--- src/rtl/store_buffer_fwd.sv ---
// Store buffer between the cache stage and the data cache: holds speculative stores until the
// ROB commits them, drains committed stores in order and forwards store data to younger loads.
module store_buffer_fwd #(
    parameter int unsigned WORD_SIZE       = 32,
    parameter int unsigned SB_ENTRIES      = 4,
    parameter int unsigned ROB_ENTRY_WIDTH = 3
) (
    input  logic                       clk,
    input  logic                       rst,
    input  logic                       alloc_valid,
    input  logic [WORD_SIZE-1:0]       alloc_addr,
    input  logic [WORD_SIZE-1:0]       alloc_data,
    input  logic [2:0]                 alloc_funct3,
    input  logic [ROB_ENTRY_WIDTH-1:0] alloc_rob_id,
    output logic                       full,
    output logic                       empty,
    input  logic                       rob_store_permission,
    input  logic [ROB_ENTRY_WIDTH-1:0] rob_sb_permission_rob_id,
    input  logic                       flush,
    output logic                       drain_valid,
    output logic [WORD_SIZE-1:0]       drain_addr,
    output logic [WORD_SIZE-1:0]       drain_data,
    output logic [WORD_SIZE/8-1:0]     drain_be,
    input  logic                       drain_ready,
    input  logic                       ld_valid,
    input  logic [WORD_SIZE-1:0]       ld_addr,
    input  logic [2:0]                 ld_funct3,
    output logic                       fwd_hit,
    output logic [WORD_SIZE-1:0]       fwd_data,
    output logic                       fwd_conflict
);
    localparam int unsigned NumLanes = WORD_SIZE / 8;
    localparam int unsigned OffW     = $clog2(NumLanes);
    localparam int unsigned PtrW     = $clog2(SB_ENTRIES);
    localparam int unsigned CntW     = PtrW + 1;

    localparam logic [2:0] F3Byte  = 3'b000;
    localparam logic [2:0] F3Half  = 3'b001;
    localparam logic [2:0] F3Word  = 3'b010;
    localparam logic [2:0] F3ByteU = 3'b100;
    localparam logic [2:0] F3HalfU = 3'b101;

    // Per-entry state
    logic [SB_ENTRIES-1:0]      valid_q, valid_d;
    logic [SB_ENTRIES-1:0]      committed_q, committed_d;
    logic [ROB_ENTRY_WIDTH-1:0] rob_id_q [SB_ENTRIES];
    logic [WORD_SIZE-1:0]       addr_q   [SB_ENTRIES];
    logic [WORD_SIZE-1:0]       data_q   [SB_ENTRIES];
    logic [NumLanes-1:0]        be_q     [SB_ENTRIES];

    logic [PtrW-1:0] head_q, head_d;
    logic [PtrW-1:0] tail_q, tail_d;
    logic [CntW-1:0] count_q, count_d;
    logic [CntW-1:0] n_committed;

    logic                 alloc_accept;
    logic                 pop;
    logic [OffW-1:0]      alloc_off;
    logic [WORD_SIZE-1:0] alloc_word_addr;
    logic [WORD_SIZE-1:0] alloc_lane_data;
    logic [NumLanes-1:0]  alloc_be;

    logic [OffW-1:0]      ld_off;
    logic [NumLanes-1:0]  ld_mask;
    logic [WORD_SIZE-1:0] ld_word_addr;
    logic [PtrW-1:0]      scan_idx;
    logic                 found;
    logic [WORD_SIZE-1:0] sel_data;
    logic [NumLanes-1:0]  sel_be;
    logic [WORD_SIZE-1:0] ld_shifted;

    // Occupancy flags come from registered count only, so alloc_valid never reaches full.
    assign full         = (count_q == CntW'(SB_ENTRIES));
    assign empty        = (count_q == '0);
    assign alloc_accept = alloc_valid & ~full & ~flush;
    assign pop          = drain_valid & drain_ready;

    // Store lane encoding: data moved into its byte lanes, address reduced to the word.
    always_comb begin
        alloc_off       = alloc_addr[OffW-1:0];
        alloc_word_addr = {alloc_addr[WORD_SIZE-1:OffW], {OffW{1'b0}}};
        case (alloc_funct3)
            F3Byte: begin
                alloc_be        = NumLanes'(1) << alloc_off;
                alloc_lane_data = WORD_SIZE'(alloc_data[7:0]) << {alloc_off, 3'b000};
            end
            F3Half: begin
                alloc_be        = NumLanes'(3) << alloc_off;
                alloc_lane_data = WORD_SIZE'(alloc_data[15:0]) << {alloc_off, 3'b000};
            end
            F3Word: begin
                alloc_be        = '1;
                alloc_lane_data = alloc_data;
            end
            default: begin
                alloc_be        = '1;
                alloc_lane_data = alloc_data;
            end
        endcase
    end

    // Pointer, count and flag next-state. Permission is applied before flush so a store
    // granted in the flush cycle survives.
    always_comb begin
        valid_d     = valid_q;
        committed_d = committed_q;
        head_d      = head_q;
        tail_d      = tail_q;
        count_d     = count_q;
        n_committed = '0;

        if (rob_store_permission) begin
            for (int i = 0; i < SB_ENTRIES; i++) begin
                if (valid_q[i] && !committed_q[i] &&
                    rob_id_q[i] == rob_sb_permission_rob_id) begin
                    committed_d[i] = 1'b1;
                end
            end
        end

        if (pop) begin
            valid_d[head_q]     = 1'b0;
            committed_d[head_q] = 1'b0;
            head_d              = head_q + PtrW'(1);
        end

        if (flush) begin
            // Committed entries form a contiguous prefix from head, so tail follows them.
            for (int i = 0; i < SB_ENTRIES; i++) begin
                valid_d[i]  = valid_d[i] & committed_d[i];
                n_committed = n_committed + CntW'(valid_d[i]);
            end
            tail_d  = head_d + n_committed[PtrW-1:0];
            count_d = n_committed;
        end else begin
            if (alloc_accept) begin
                valid_d[tail_q]     = 1'b1;
                committed_d[tail_q] = 1'b0;
                tail_d              = tail_q + PtrW'(1);
            end
            count_d = count_q + CntW'(alloc_accept) - CntW'(pop);
        end
    end

    always_ff @(posedge clk) begin
        if (rst) begin
            valid_q     <= '0;
            committed_q <= '0;
            head_q      <= '0;
            tail_q      <= '0;
            count_q     <= '0;
        end else begin
            valid_q     <= valid_d;
            committed_q <= committed_d;
            head_q      <= head_d;
            tail_q      <= tail_d;
            count_q     <= count_d;
        end
    end

    always_ff @(posedge clk) begin
        if (rst) begin
            for (int i = 0; i < SB_ENTRIES; i++) begin
                rob_id_q[i] <= '0;
                addr_q[i]   <= '0;
                data_q[i]   <= '0;
                be_q[i]     <= '0;
            end
        end else if (alloc_accept) begin
            rob_id_q[tail_q] <= alloc_rob_id;
            addr_q[tail_q]   <= alloc_word_addr;
            data_q[tail_q]   <= alloc_lane_data;
            be_q[tail_q]     <= alloc_be;
        end
    end

    always_comb begin
        drain_valid = valid_q[head_q] & committed_q[head_q];
        drain_addr  = '0;
        drain_data  = '0;
        drain_be    = '0;
        if (drain_valid) begin
            drain_addr = addr_q[head_q];
            drain_data = data_q[head_q];
            drain_be   = be_q[head_q];
        end
    end

    // Forwarding: youngest overlapping entry decides between hit and conflict.
    always_comb begin
        ld_off       = ld_addr[OffW-1:0];
        ld_word_addr = {ld_addr[WORD_SIZE-1:OffW], {OffW{1'b0}}};
        case (ld_funct3)
            F3Byte, F3ByteU: ld_mask = NumLanes'(1) << ld_off;
            F3Half, F3HalfU: ld_mask = NumLanes'(3) << ld_off;
            default:         ld_mask = '1;
        endcase

        scan_idx = '0;
        found    = 1'b0;
        sel_data = '0;
        sel_be   = '0;
        for (int k = 0; k < SB_ENTRIES; k++) begin
            scan_idx = tail_q - PtrW'(k) - PtrW'(1);
            if (!found && valid_q[scan_idx] && addr_q[scan_idx] == ld_word_addr &&
                |(be_q[scan_idx] & ld_mask)) begin
                found    = 1'b1;
                sel_data = data_q[scan_idx];
                sel_be   = be_q[scan_idx];
            end
        end

        ld_shifted   = sel_data >> {ld_off, 3'b000};
        fwd_hit      = 1'b0;
        fwd_conflict = 1'b0;
        fwd_data     = '0;
        if (ld_valid && found) begin
            if ((ld_mask & ~sel_be) == '0) begin
                fwd_hit = 1'b1;
                case (ld_funct3)
                    F3Byte:  fwd_data = {{(WORD_SIZE-8){ld_shifted[7]}}, ld_shifted[7:0]};
                    F3ByteU: fwd_data = WORD_SIZE'(ld_shifted[7:0]);
                    F3Half:  fwd_data = {{(WORD_SIZE-16){ld_shifted[15]}}, ld_shifted[15:0]};
                    F3HalfU: fwd_data = WORD_SIZE'(ld_shifted[15:0]);
                    default: fwd_data = ld_shifted;
                endcase
            end else begin
                fwd_conflict = 1'b1;
            end
        end
    end

endmodule

--- config.mk ---
export PLATFORM = ihp-sg13g2
export DESIGN_NAME = store_buffer_fwd
export DESIGN_NICKNAME = d
export VERILOG_FILES = /design/src/rtl/store_buffer_fwd.sv
export SDC_FILE = /design/constraint.sdc
export NUM_CORES = 1
export LEC_CHECK = 0
export BUFFER_PORTS_ARGS = -buffer_cell sg13g2_buf_1
export CORE_UTILIZATION = 60
export CTS_BUF_LIST = sg13g2_buf_8
export DETAILED_ROUTE_END_ITERATION = 8
export GPL_ROUTABILITY_DRIVEN = 0
export GPL_TIMING_DRIVEN = 0
export PLACE_DENSITY = 0.91
export SYNTH_ARGS = -nofsm -noshare
export SYNTH_HDL_FRONTEND = slang
export SYNTH_SLANG_ARGS = --single-unit
--- constraint.sdc ---
create_clock -name clk -period 5.25 [get_ports clk]
set_input_delay 0.2625 -clock clk [delete_from_list [all_inputs] [get_ports clk]]
set_output_delay 0.2625 -clock clk [all_outputs]
set_load 0.005 [all_outputs]
---- After elaboration in Yosys (flattened, before gate mapping) ----
Memories as Yosys holds them, arrays and structs flattened. A register that Yosys moved wholly into a read port is not among the register bits.
Cells that the tools add are included.
storage, ports and cells
  register bits ........................... 15
  RAM bits ................................ 276
  output and inout bits ................... 105
  memories ................................ 4
memories
  memory    depth  bits a word  read ports  clocked after memory_dff  wr ports  RTL line  source
  data_q    4      32           5           1                         4         48        logic [WORD_SIZE-1:0] data_q [SB_ENTRIES];
  addr_q    4      30           5           1                         4         47        logic [WORD_SIZE-1:0] addr_q [SB_ENTRIES];
  be_q      4      4            5           1                         4         49        logic [NumLanes-1:0] be_q [SB_ENTRIES];
  rob_id_q  4      3            4           0                         4         46        logic [ROB_ENTRY_WIDTH-1:0] rob_id_q [SB_ENTRIES];
operators by class
  add/sub/neg operators ................... 14
  magnitude comparators ................... 8
  equality and inequality tests ........... 13
  shifts and indexed selects .............. 7
  mux-type cells .......................... 76
  bitwise gates (word level) .............. 22
  reductions and logical operators ........ 44
operator list
  cell                                                number
  2-to-1 mux 32 bit                                   9
  equality test 32 bit                                4
  one-hot mux 32 bit (4 select lines)                 1
  one-hot mux 32 bit (2 select lines)                 1
  2-to-1 mux 4 bit                                    13
  bitwise AND 4 bit                                   8
  OR reduction 32 bit                                 1
  left shift 16 x 5 -> 32 bit                         1
  left shift 8 x 5 -> 32 bit                          1
  right shift 32 x 5 -> 32 bit                        1
  2-to-1 mux 30 bit                                   1
  OR reduction 30 bit                                 1
  2-to-1 mux 1 bit                                    29
  logical AND 1 bit                                   22
  2-to-1 mux 2 bit                                    10
  OR reduction 4 bit                                  5
  < comparator 2 x 3 -> 1 bit, second input constant  6
  one-hot mux 4 bit (2 select lines)                  2
  binary-select mux 1 bit (select 2 bit)              6
  equality test 3 bit                                 4
  NOT 4 bit                                           3
  equality test 3 bit, second input constant          3
  zero test 3 bit                                     3
  bitwise AND 1 bit                                   8
  21 further kinds                                    41

---- Logic depth before layout (Yosys ltp) ----
Gate-level depths: netlist (run 1).
  depth in word-level cells ............... 27
  gate-level depth with buffers ........... 23
  gate-level depth less buffers ........... 13

---- Worst setup path before layout (run 1) ----
OpenSTA, ideal clock, no wires.
  path type ............................... register to output
  from .................................... reg tail_q[0]
  to ...................................... out fwd_data[21]
  arrival time ............................ 2,515 ps
  required time ........................... 4,988 ps
  slack ................................... 2,473 ps
  stages on the path, launching flop included .. 21
  cells stage by stage .................... dfrbpq_1 buf_8 buf_16 buf_16 buf_16 mux2_2 xnor2_1 nor4_2 a22oi_1 nor4_2 nand4_1 nor4_2 buf_8 nand2_1 a22oi_1 nand3_1 buf_4 or4_1 buf_8 buf_16 o21ai_1
on the way
  cells in the longest elaborated chain, start to end .. 26
RTL lines
  element                                                                       RTL line  source
  from (decl)                                                                   52        logic [PtrW-1:0] tail_q, tail_d;
  from (signal assigned)                                                        156       tail_q <= tail_d;
  parallel branches: the longest is 25 deep, another holds memory (4 x 30 bit)  n/a
  2-to-1 mux 32 bit (*)                                                         217       if (ld_valid && found) begin
  to (decl)                                                                     29        output logic [WORD_SIZE-1:0] fwd_data,
Mark *: on every way between the ends. The select of a mux whose other input is x is not followed.

---- Worst setup path after layout (run 1) ----
  from .................................... reg tail_q[0]
  to ...................................... out fwd_data[14]
Same word-level chain as after synthesis.

==> metrics.yaml, run 1 <==
clocking:
  clk_pin_slew_ns: 0.03
  cts_buffers: 46
  root_buffer: "buf_8"
  holdBufCountCts: 0
  insertion_delay_ns: 0.32
  cts_sinks: 291
  clockBufferDepth: 3
  cts_tree: "built"
  ctsHtreeMaxLevel: 3
sta:
  finalMaxSlewViolations: 0
  drv_fanout: 0
  post-route-period-util_pct: 98.0
  worstMarginPinSlew_ns: 0.597
  period_needed_ns: 5.14
  relSlewSlack_pct: 76.2
  setup_violations: 0
  finalHoldWorstSlack_ns: 0.165
  hold_viol_final: 0
  max_freq_ghz: 0.194
  finalClockSkew_ns: 0.0201
global_routing:
  antenna_found_initial: 0
  overflow: 0
  grt_pass1_wl_um: 232000
  grt_pass1_vias: 27200
  grt_max_degree: 9
  grt_usage_pct: 21.4
die:
  ios: 220
  die_x_um: 314
  floorplan.initialDensity_pct: 60.7
  core_um2: 76700
  tap-cell-count: 0
  dieArea_um2: 98300
  die_height_um: 314
  rows: 73
placement:
  place_inst: 3731
  port-buffer-count: 171
  dp_hpwl_um: 133000
logic_synthesis:
  yosysTopAreaCell: "dfrbpq_1"
  synth_area_per_cell_um2: 15.2
  synth_seq_area_share_pct: 30.6
  ys_ff_latch: 291
  syn_inst: 3063
  synth_area_um2: 46500
  ys_types: 40
  ys.flop_type: "dfrbpq_1"
  synth_top_area_share_pct: 30.6
  synth_area_leaders: "dfrbpq_1 (31%), mux4_1 (13%), mux2_1 (9.4%), nand2_1 (6.5%), buf_1 (6.3%)"
  yosysWarnings: 1
cells_and_area:
  final_common_cell: "buf_1"
  drive_gt1_share_pct: 4.96
  regArea_um2: 14300
  final_nets: 3901
  postLayoutCoreUtil_pct: 68.8
  final_cells: 3790
  layout_common_cells: "buf_1 (747), nand2_1 (415), dfrbpq_1 (291), tiehi (291), mux2_1 (241)"
  antenna_cells: 0
  fillers: 3435
  multi_input_area_um2: 27000
  syn_to_final_growth_pct: 13.3
worst_setup_path:
  max_stage_delay_ns: 0.30
  crit_top_cell: "buf_2"
  critPathMaxFanout: 8
  end_kind: "output port"
  path_class: "reg2out"
  critPathLaunchType: "flop"
  crit_path_top_delay_cell: "mux4_1"
  arrival_ns: 4.88
  crit_required_ns: 4.99
drt:
  wl_um: 166000
  dr.pass1.iters: 8
  vias: 29400
  route.detailed.drc: 0
  ant_nets: 0
  drtIter0Drc: 4068
  drt-wirelength-per-cell_um: 43.8
  vias_per_cell: 7.77
power:
  power.switching_mw: 1.06
  intPower_mw: 4.02
  swShare_pct: 20.9
  total_power_mw: 5.08
  powerDensity_nw_per_um2: 96.4
  vdd_ir_drop_max_mv: 2.79
  power_leakage_nw: 1830
  p_comb_share_pct: 13.8
  seq_power_share_pct: 60.2
  p_clk_share_pct: 26.0
run_status:
  outcome: "completed"
worst_hold_path:
  worstHoldPathType: "in2reg"
job:
  cap_violations: 0
## cell usage after synthesis (all sizes together), types with 50 or more instances
cell type    n
mux2       246
inv        146
and2       124
nor2       143
xnor2      109
buf        483
o21ai      189
nand3       53
a21oi      168
nand2      416
a22oi      171
dfrbpq     291
a221oi      50
mux4       154
## area by class of cell
cell class | count | share of cell area [%]
buffer | 483 | 8.45
clock buffer | 49 | 2.19
clock inverter | 3 | 0.0378
inverter | 146 | 1.54
multi-input combinational | 2141 | 51.2
sequential | 291 | 27.0
tie | 293 | 4.03
timing repair buffer | 384 | 5.49
## power by group through the flow
stage               registers, mW  clock network, mW  logic (mW)
floorplan                    3.09                  0       0.442
global placement             3.09                  0       0.595
detailed placement           3.09                  0       0.651
CTS                          3.06               1.28       0.659
global route                 3.06               1.37       0.720
finish                       3.06               1.32       0.700
## what timing repair did
item,4_1_cts,5_1_grt
pin swaps,3,3
setup endpoints to repair,220,55
gates cloned,0,0
setup buffers,4,3
gates resized for setup,27,17
## worst max-delay path: cells and delay by family (launching register included)
| family | cells | cell delay, ns |
|---|---|---|
| multiplexers | 1 | 0.30 |
| AO/OA/AOI/OAI | 4 | 0.36 |
| flip-flops | 1 | 0.20 |
| buffers and inverters | 23 | 3.70 |
## worst paths after layout
path	from	cells past startpoint	endpoint	slack, ns
setup / recovery	tail_q[0]	28	fwd_data[14]	0.11
hold / removal	alloc_addr[22]	3	addr_q[2][20]	0.16
setup reg to reg	tail_q[0]	28	addr_q[0][17]	0.14
hold reg to reg	rob_id_q[2][1]	2	rob_id_q[2][1]	0.32
## routing by layer
layer,up-vias,routed length (µm),global-route usage [%]
Metal1,12200,-,-
Metal2,13100,57800,43.8
Metal3,3490,67300,32.5
Metal4,655,32400,8.52
Metal5,-,8490,2.33
## logic make-up after synthesis
| family | Yosys count | share of synthesized area [%] |
|---|---|---|
| compound gates | 614 | 13.5 |
| xor+xnor | 124 | 3.87 |
| buf+inv | 629 | 11.3 |
| flops | 291 | 30.6 |
| mux | 400 | 22.2 |
| other cells | 2 | 0.0312 |
| simple gates | 1003 | 18.4 |
## state kept, by name, summed over array words and instances (netlist names)
register	count
head_q	2
data_q	128
tail_q	2
committed_q	4
be_q	16
count_q	3
addr_q	120
valid_q	4
rob_id_q	12
## through the flow
step / area, µm² / setup WS (ns) / setup TNS, ns
after floorplan: 48700 / 2.47 / 0
after global placement: 49900 / 1.59 / 0
after detailed placement: 51400 / -0.900 / -74.58
after CTS: 52700 / 0.00315 / 0
after global routing: 52700 / -0.0293 / -0.160
final: 52700 / 0.107 / 0
Power figures use the tool's default switching activity.
==> run 2, diff against run 1 <==
--- a/config.mk
+++ b/config.mk
@@ -11,7 +11,7 @@
 export DETAILED_ROUTE_END_ITERATION = 8
 export GPL_ROUTABILITY_DRIVEN = 0
 export GPL_TIMING_DRIVEN = 0
-export PLACE_DENSITY = 0.91
+export PLACE_DENSITY = 0.8
 export SYNTH_ARGS = -nofsm -noshare
 export SYNTH_HDL_FRONTEND = slang
 export SYNTH_SLANG_ARGS = --single-unit
==> constraint.sdc (replaced) <==
create_clock -name clk -period 4.8 [get_ports clk]
set_input_delay 0.24 -clock clk [delete_from_list [all_inputs] [get_ports clk]]
set_output_delay 0.24 -clock clk [all_outputs]
set_load 0.005 [all_outputs]
==> run 2 against run 1 <==
Net effect: worst hold slack worse by 0.028 ns; sequential share of layout area decreased by 0.12 points; utilization up 0.30 points; critical path depth fell by 1; global-route usage decreased by 0.34 points; sequential cell count did not move; largest power group unchanged.
==> metrics.yaml, run 2 (synthesis results as in run 1) <==
run_status:
  outcome: "completed"  # unchanged
global_routing:
  grt_usage_pct: 21.0  # was 21.4%
  antenna_found_initial: 0  # unchanged
  grt_pass1_wl_um: 227000  # was 232000 µm
  grt_pass1_vias: 26300  # was 27.2k
  grt_max_degree: 11  # was 9
  overflow: 0  # unchanged
sta:
  finalClockSkew_ns: 0.0168  # was 0.0201 ns
  finalMaxSlewViolations: 0  # unchanged
  relSlewSlack_pct: 76.6  # was 76.2%
  worstMarginPinSlew_ns: 0.586  # was 0.597 ns
  final.setup.tns_ns: 0  # unchanged
  max_freq_ghz: 0.214
  post-route-period-util_pct: 97.4
  drv_fanout: 0  # unchanged
  setup_violations: 0  # unchanged
  worst_slack_ns: 0.123  # was 0.107 ns
  period_needed_ns: 4.68
  hold_viol_final: 0  # unchanged
  rsz0062_at_grt: "false"
drt:
  wl_metal2_um: 61100  # was 57800 µm
  vias_per_cell: 7.46  # was 7.77
  dr.pass1.iters: 7  # was 8
  vias: 28300  # was 29.4k
  routed.top_layer: "Metal5"  # unchanged
  drt-wirelength-per-cell_um: 43.0  # was 43.8 µm
  drtIter0Drc: 3623  # was 4068
  route.detailed.drc: 0  # unchanged
  dr_wl_metal4_um: 23800  # was 32400 µm
  metal3_length_um: 72400  # was 67300 µm
  wl_um: 163000  # was 166000 µm
  ant_nets: 0  # unchanged
die:
  rows: 73  # unchanged
  ios: 220  # unchanged
  core_um2: 76700  # unchanged
  die_x_um: 314  # unchanged
  dieArea_um2: 98300  # unchanged
  die_height_um: 314  # unchanged
  floorplan.initialDensity_pct: 60.7  # unchanged
  tap-cell-count: 0  # unchanged
worst_setup_path:
  max_stage_delay_ns: 0.31  # was 0.30 ns
  path_class: "reg2reg"  # was reg2out
  crit_top_cell: "buf_2"  # unchanged
  arrival_ns: 4.87  # was 4.88 ns
  r2r_cells: 27  # was 28
  critPathLaunchType: "flop"  # unchanged
  crit_buf_inv: 23  # unchanged
  cp_num_cells: 27  # was 28
  crit_path_top_delay_cell: "buf_1"  # was mux4_1
  cpLargestDelayFamily: "buffers and inverters"  # unchanged
  critPathMaxFanout: 8  # unchanged
  crit_required_ns: 4.99  # about the same
  end_kind: "flop"  # was output port
clocking:
  insertion_delay_ns: 0.32  # about the same
  ctsHtreeMaxLevel: 3  # unchanged
  cts_tree: "built"  # unchanged
  holdBufCountCts: 0  # unchanged
  cts_buffers: 46  # unchanged
  root_buffer: "buf_8"  # unchanged
  clockBufferDepth: 3  # unchanged
  cts_sinks: 291  # unchanged
  clk_pin_slew_ns: 0.03  # about the same
placement:
  place_inst: 3729  # was 3731
  placedInstanceArea_um2: 51400  # about the same
  port-buffer-count: 171  # unchanged
  pre_cts_ws_ns: -1.45  # was -0.900 ns
  dp_hpwl_um: 136000  # was 133000 µm
cells_and_area:
  drive_gt1_share_pct: 5.51  # was 4.96%
  largest-register: "data_q"  # unchanged
  final_common_cell: "buf_1"  # unchanged
  reg_top3: "data_q (128), addr_q (120), be_q (16)"  # unchanged
  layout_common_cells: "buf_1 (734), nand2_1 (415), dfrbpq_1 (291), tiehi (291), mux2_1 (241)"  # was buf_1 (747), nand2_1 (415), dfrbpq_1 (291), tiehi (291), mux2_1 (241)
  antenna_cells: 0  # unchanged
  largest_reg_flops: 128  # unchanged
  final_cells: 3794  # was 3790
  final_cell_area_um2: 53000  # was 52700 µm²
  final_nets: 3906  # was 3901
  fillers: 3740  # was 3435
  syn_to_final_growth_pct: 13.8  # was 13.3%
power:
  total_power_mw: 5.56  # was 5.08 mW
  vdd_ir_drop_max_mv: 3.22  # was 2.79 mV
  powerDensity_nw_per_um2: 105  # was 96.4 nW/µm²
  power_leakage_nw: 1750  # was 1830 nW
job:
  cap_violations: 0  # unchanged
worst_hold_path:
  holdPathStages: 3  # unchanged
  worstHoldPathType: "in2reg"  # unchanged
[run 2: final timing paths]
kind,startpoint,end,slack (ns)
worst min register to register,rob_id_q[2][2],rob_id_q[2][2],0.32
worst min-delay path,alloc_addr[18],addr_q[0][16],0.14
worst max register to register,tail_q[0],data_q[1][6],0.12
worst max-delay path,tail_q[0],data_q[1][6],0.12
[run 2: per-stage QoR]
stage | hold WS, ns | utilization, %
final | 0.136 | 69.1
after global routing | 0.104 | 69.1
after CTS | 0.0976 | 68.8
after detailed placement | 0.308 | 67.0
after global placement | 0.298 | 65.1
after floorplan | 0.280 | -
[run 2: worst register-to-register path, delay by kind of cell, from the launching register on]
| family | cells | stage delay [ns] |
|---|---|---|
| and+or+nand+nor | 3 | 0.49 |
| AOI/OAI and AO/OA | 1 | 0.13 |
| DFF | 1 | 0.19 |
| buffers and inverters | 23 | 3.75 |
[run 2: where the power goes]
group          total, mW  internal [mW]  switching (mW)
combinational      0.769          0.311           0.458
sequential          3.35           3.33          0.0146
clock               1.44          0.769           0.672
total               5.56           4.41            1.14
[run 2: timing repair]
action / in CTS / in global routing
pin swaps: 6 / 14
endpoints found under the hold margin: 0 / 0
setup buffers: 5 / 8
endpoints found under the setup margin: 317 / 45
gates resized for setup: 54 / 34
[run 2: area by class of cell]
| type | instances | area (µm²) | area share [%] |
|---|---|---|---|
| Multi-Input combinational cell | 2141 | 27000 | 51.0 |
| Sequential cell | 291 | 14300 | 26.9 |
| Inverter | 146 | 813 | 1.53 |
| Clock inverter | 1 | 7.26 | 0.0137 |
| Tie cell | 293 | 2130 | 4.01 |
| Buffer | 482 | 4450 | 8.40 |
| Clock buffer | 50 | 1180 | 2.23 |
| Timing Repair Buffer | 390 | 3100 | 5.86 |
[run 2: layer usage]
metal | global-route usage [%] | vias to the layer above
Metal3 | 34.4 | 2777
Metal1 | - | 12200
Metal4 | 4.58 | 354
Metal2 | 44.5 | 13000
Metal5 | 1.78 | -
==> run 3, diff against run 2 <==
--- a/config.mk
+++ b/config.mk
@@ -6,11 +6,11 @@
 export NUM_CORES = 1
 export LEC_CHECK = 0
 export BUFFER_PORTS_ARGS = -buffer_cell sg13g2_buf_1
+export CORE_ASPECT_RATIO = 2
 export CORE_UTILIZATION = 60
 export CTS_BUF_LIST = sg13g2_buf_8
 export DETAILED_ROUTE_END_ITERATION = 8
 export GPL_ROUTABILITY_DRIVEN = 0
-export GPL_TIMING_DRIVEN = 0
 export PLACE_DENSITY = 0.8
 export SYNTH_ARGS = -nofsm -noshare
 export SYNTH_HDL_FRONTEND = slang
==> run 3 against run 2 <==
Net effect: critical path depth down 7; combinational power down 19%; register-to-register slack gained 1.9 ns; critical path type is now reg2out; critical endpoint is now fwd_data[19].
==> metrics.yaml, run 3 (synthesis results as in run 1) <==
run_status:
  outcome: "completed"  # unchanged
drt:
  drtIter0Drc: 3028  # was 3623
  route.detailed.drc: 0  # unchanged
  ant_nets: 0  # unchanged
  vias: 26000  # was 28.3k
  wl_um: 133000  # was 163000 µm
  vias_per_cell: 7.58  # was 7.46
  drt-wirelength-per-cell_um: 38.8  # was 43.0 µm
  dr.pass1.iters: 7  # unchanged
clocking:
  holdBufCountCts: 0  # unchanged
  cts_tree: "built"  # unchanged
  cts_setup_buffers: 0  # was 5
  post_cts_resize_count: 0  # was 54
  root_buffer: "buf_8"  # unchanged
  ctsHtreeMaxLevel: 3  # unchanged
  cts_buffers: 46  # unchanged
  insertion_delay_ns: 0.32  # about the same
  cts_sinks: 291  # unchanged
  clockBufferDepth: 3  # unchanged
  clk_pin_slew_ns: 0.04  # was 0.03 ns
cells_and_area:
  drive_gt1_share_pct: 2.04  # was 5.51%
  layout_common_cells: "buf_1 (508), nand2_1 (415), dfrbpq_1 (291), tiehi (291), mux2_1 (241)"  # was buf_1 (734), nand2_1 (415), dfrbpq_1 (291), tiehi (291), mux2_1 (241)
  final_cells: 3433  # was 3794
  final_common_cell: "buf_1"  # unchanged
  final_nets: 3545  # was 3906
  largest-register: "data_q"  # unchanged
  antenna_cells: 0  # unchanged
  final_cell_area_um2: 49100  # was 53000 µm²
  reg_top3: "data_q (128), addr_q (120), be_q (16)"  # unchanged
  syn_to_final_growth_pct: 5.49  # was 13.8%
  largest_reg_flops: 128  # unchanged
worst_setup_path:
  crit_buf_inv: 8  # was 23
  arrival_ns: 4.30  # was 4.87 ns
  crit_path_top_delay_cell: "nor3_1"  # was buf_1
  crit_top_cell: "buf_1"  # was buf_2
  crit_required_ns: 4.56  # was 4.99 ns
  r2r-start: "tail_q[0]"  # unchanged
  cpLargestDelayFamily: "simple AND/OR/NAND/NOR gates"  # was buffers and inverters
  max_stage_delay_ns: 0.49  # was 0.31 ns
  critPathLaunchType: "flop"  # unchanged
  critPathMaxFanout: 8  # unchanged
  end_kind: "output port"  # was flop
  crit_chain: "buf_1 > buf_1 > buf_1 > mux2_2 > and2_1 > o21ai_1 > nand4_1 > or4_1 > nor3_1 > buf_1 > nand3_1 > and3_1 > a22oi_1 > nand3_1 > inv_8 > nand2_2 > buf_1 > buf_1 > o21ai_1 > buf_1"
  r2r_setup_slack_ns: 2.05  # was 0.12 ns
  path_class: "reg2out"  # was reg2reg
  r2r_cells: 11  # was 27
  reg2reg_to: "data_q[2][12]"  # was data_q[1][6]
global_routing:
  antenna_found_initial: 0  # unchanged
  overflow: 0  # unchanged
  grt_pass1_vias: 23500  # was 26.3k
  grt_pass1_wl_um: 191000  # was 227000 µm
  grt_max_degree: 9  # was 11
  grt_usage_pct: 17.2  # was 21.0%
sta:
  hold_viol_final: 0  # unchanged
  period_needed_ns: 4.54  # was 4.68 ns
  setup_violations: 0  # unchanged
  drv_fanout: 0  # unchanged
  max_freq_ghz: 0.220  # was 0.214 GHz
  finalClockSkew_ns: 0.0272  # was 0.0168 ns
  worstMarginPinSlew_ns: 1.02  # was 0.586 ns
  finalMaxSlewViolations: 0  # unchanged
  relSlewSlack_pct: 59.4  # was 76.6%
  finalHoldWorstSlack_ns: 0.127  # was 0.136 ns
  rsz0062_at_grt: "false"  # unchanged
  final.setup.tns_ns: 0  # unchanged
  post-route-period-util_pct: 94.6  # was 97.4%
placement:
  port-buffer-count: 217  # was 171
  dp_hpwl_um: 112000  # was 136000 µm
  placedInstanceArea_um2: 47900  # was 51400 µm²
  place_inst: 3382  # was 3729
die:
  floorplan.initialDensity_pct: 60.9  # was 60.7%
  rows: 103  # was 73
  core_um2: 76400  # was 76700 µm²
  tap-cell-count: 0  # unchanged
  dieArea_um2: 99500  # was 98300 µm²
  die_x_um: 232  # was 314 µm
  die_height_um: 429  # was 314 µm
  ios: 220  # unchanged
power:
  intPower_mw: 4.36  # was 4.41 mW
  p_clk_share_pct: 26.3  # was 25.9%
  seq_power_share_pct: 62.1  # was 60.2%
  power.switching_mw: 1.07  # was 1.14 mW
  vdd_ir_drop_max_mv: 7.23  # was 3.22 mV
  p_comb_share_pct: 11.5  # was 13.8%
  powerDensity_nw_per_um2: 111  # was 105 nW/µm²
  power_leakage_nw: 1900  # was 1750 nW
  swShare_pct: 19.7  # was 20.6%
worst_hold_path:
  worstHoldStart: "alloc_addr[11]"  # was alloc_addr[18]
  holdPathStages: 3  # unchanged
  whs_endpoint: "addr_q[2][9]"  # was addr_q[0][16]
  worstHoldPathType: "in2reg"  # unchanged
job:
  cap_violations: 0  # unchanged
[run 3: changes by cell type in the layout (fill, tap and decap cells not counted), sizes merged]
cell	delta
buf	-361
[run 3: worst reg2reg max path, stage by stage (launching register included)]
cell and delay [ns]:
dfrbpq_1 0.29, buf_1 0.20, buf_1 0.27, buf_1 0.29
nand2b_1 0.15, nor2_1 0.15, nor2_1 0.33, buf_1 0.31
buf_1 0.20, buf_1 0.24, nand2_1 0.10, o21ai_1 0.06
[run 3: how the worst max path moves through the flow]
stage	depth (start not counted)	to	start
floorplan	20	fwd_data[21]	tail_q[0]
global placement	20	fwd_data[18]	tail_q[1]
detailed placement	20	fwd_data[22]	tail_q[0]
CTS	20	fwd_data[22]	tail_q[0]
global route	20	fwd_data[22]	tail_q[0]
finish	20	fwd_data[19]	tail_q[0]
[run 3: metrics by stage]
stage	util, %	setup WS (ns)	power, mW
3_5_place_dp	62.7	0.750	4.01
6_report	64.2	0.261	5.43
4_1_cts	64.2	0.354	5.39
5_1_grt	64.2	0.0759	5.54
2_1_floorplan	-	2.05	3.86
3_3_place_gp	62.7	0.933	3.99
[run 3: routing by layer]
layer	wire [µm]	track usage, %	part of all wire [%]	up-vias
Metal1	-	-	-	11500
Metal2	62400	45.7	47	12200
Metal3	42800	18.7	32	2276
Metal4	27800	8.54	21	100
Metal5	296	0	0.22	-
[run 3: final cells by class]
| type | count | area [µm²] |
|---|---|---|
| Fill cell | 3960 | 27300 |
| Tie cell | 293 | 2130 |
| Clock inverter | 1 | 7.26 |
| Timing Repair Buffer | 511 | 3710 |
| Inverter | 146 | 813 |
| Clock buffer | 50 | 1180 |
| Multi-Input combinational cell | 2141 | 27000 |
| Sequential cell | 291 | 14300 |
[run 3: power groups by stage]
stage	sequential, mW	combinational [mW]	clock (mW)
detailed placement	3.41	0.602	0
global placement	3.40	0.590	0
CTS	3.37	0.605	1.41
global route	3.38	0.661	1.50
floorplan	3.38	0.483	0
finish	3.37	0.625	1.43
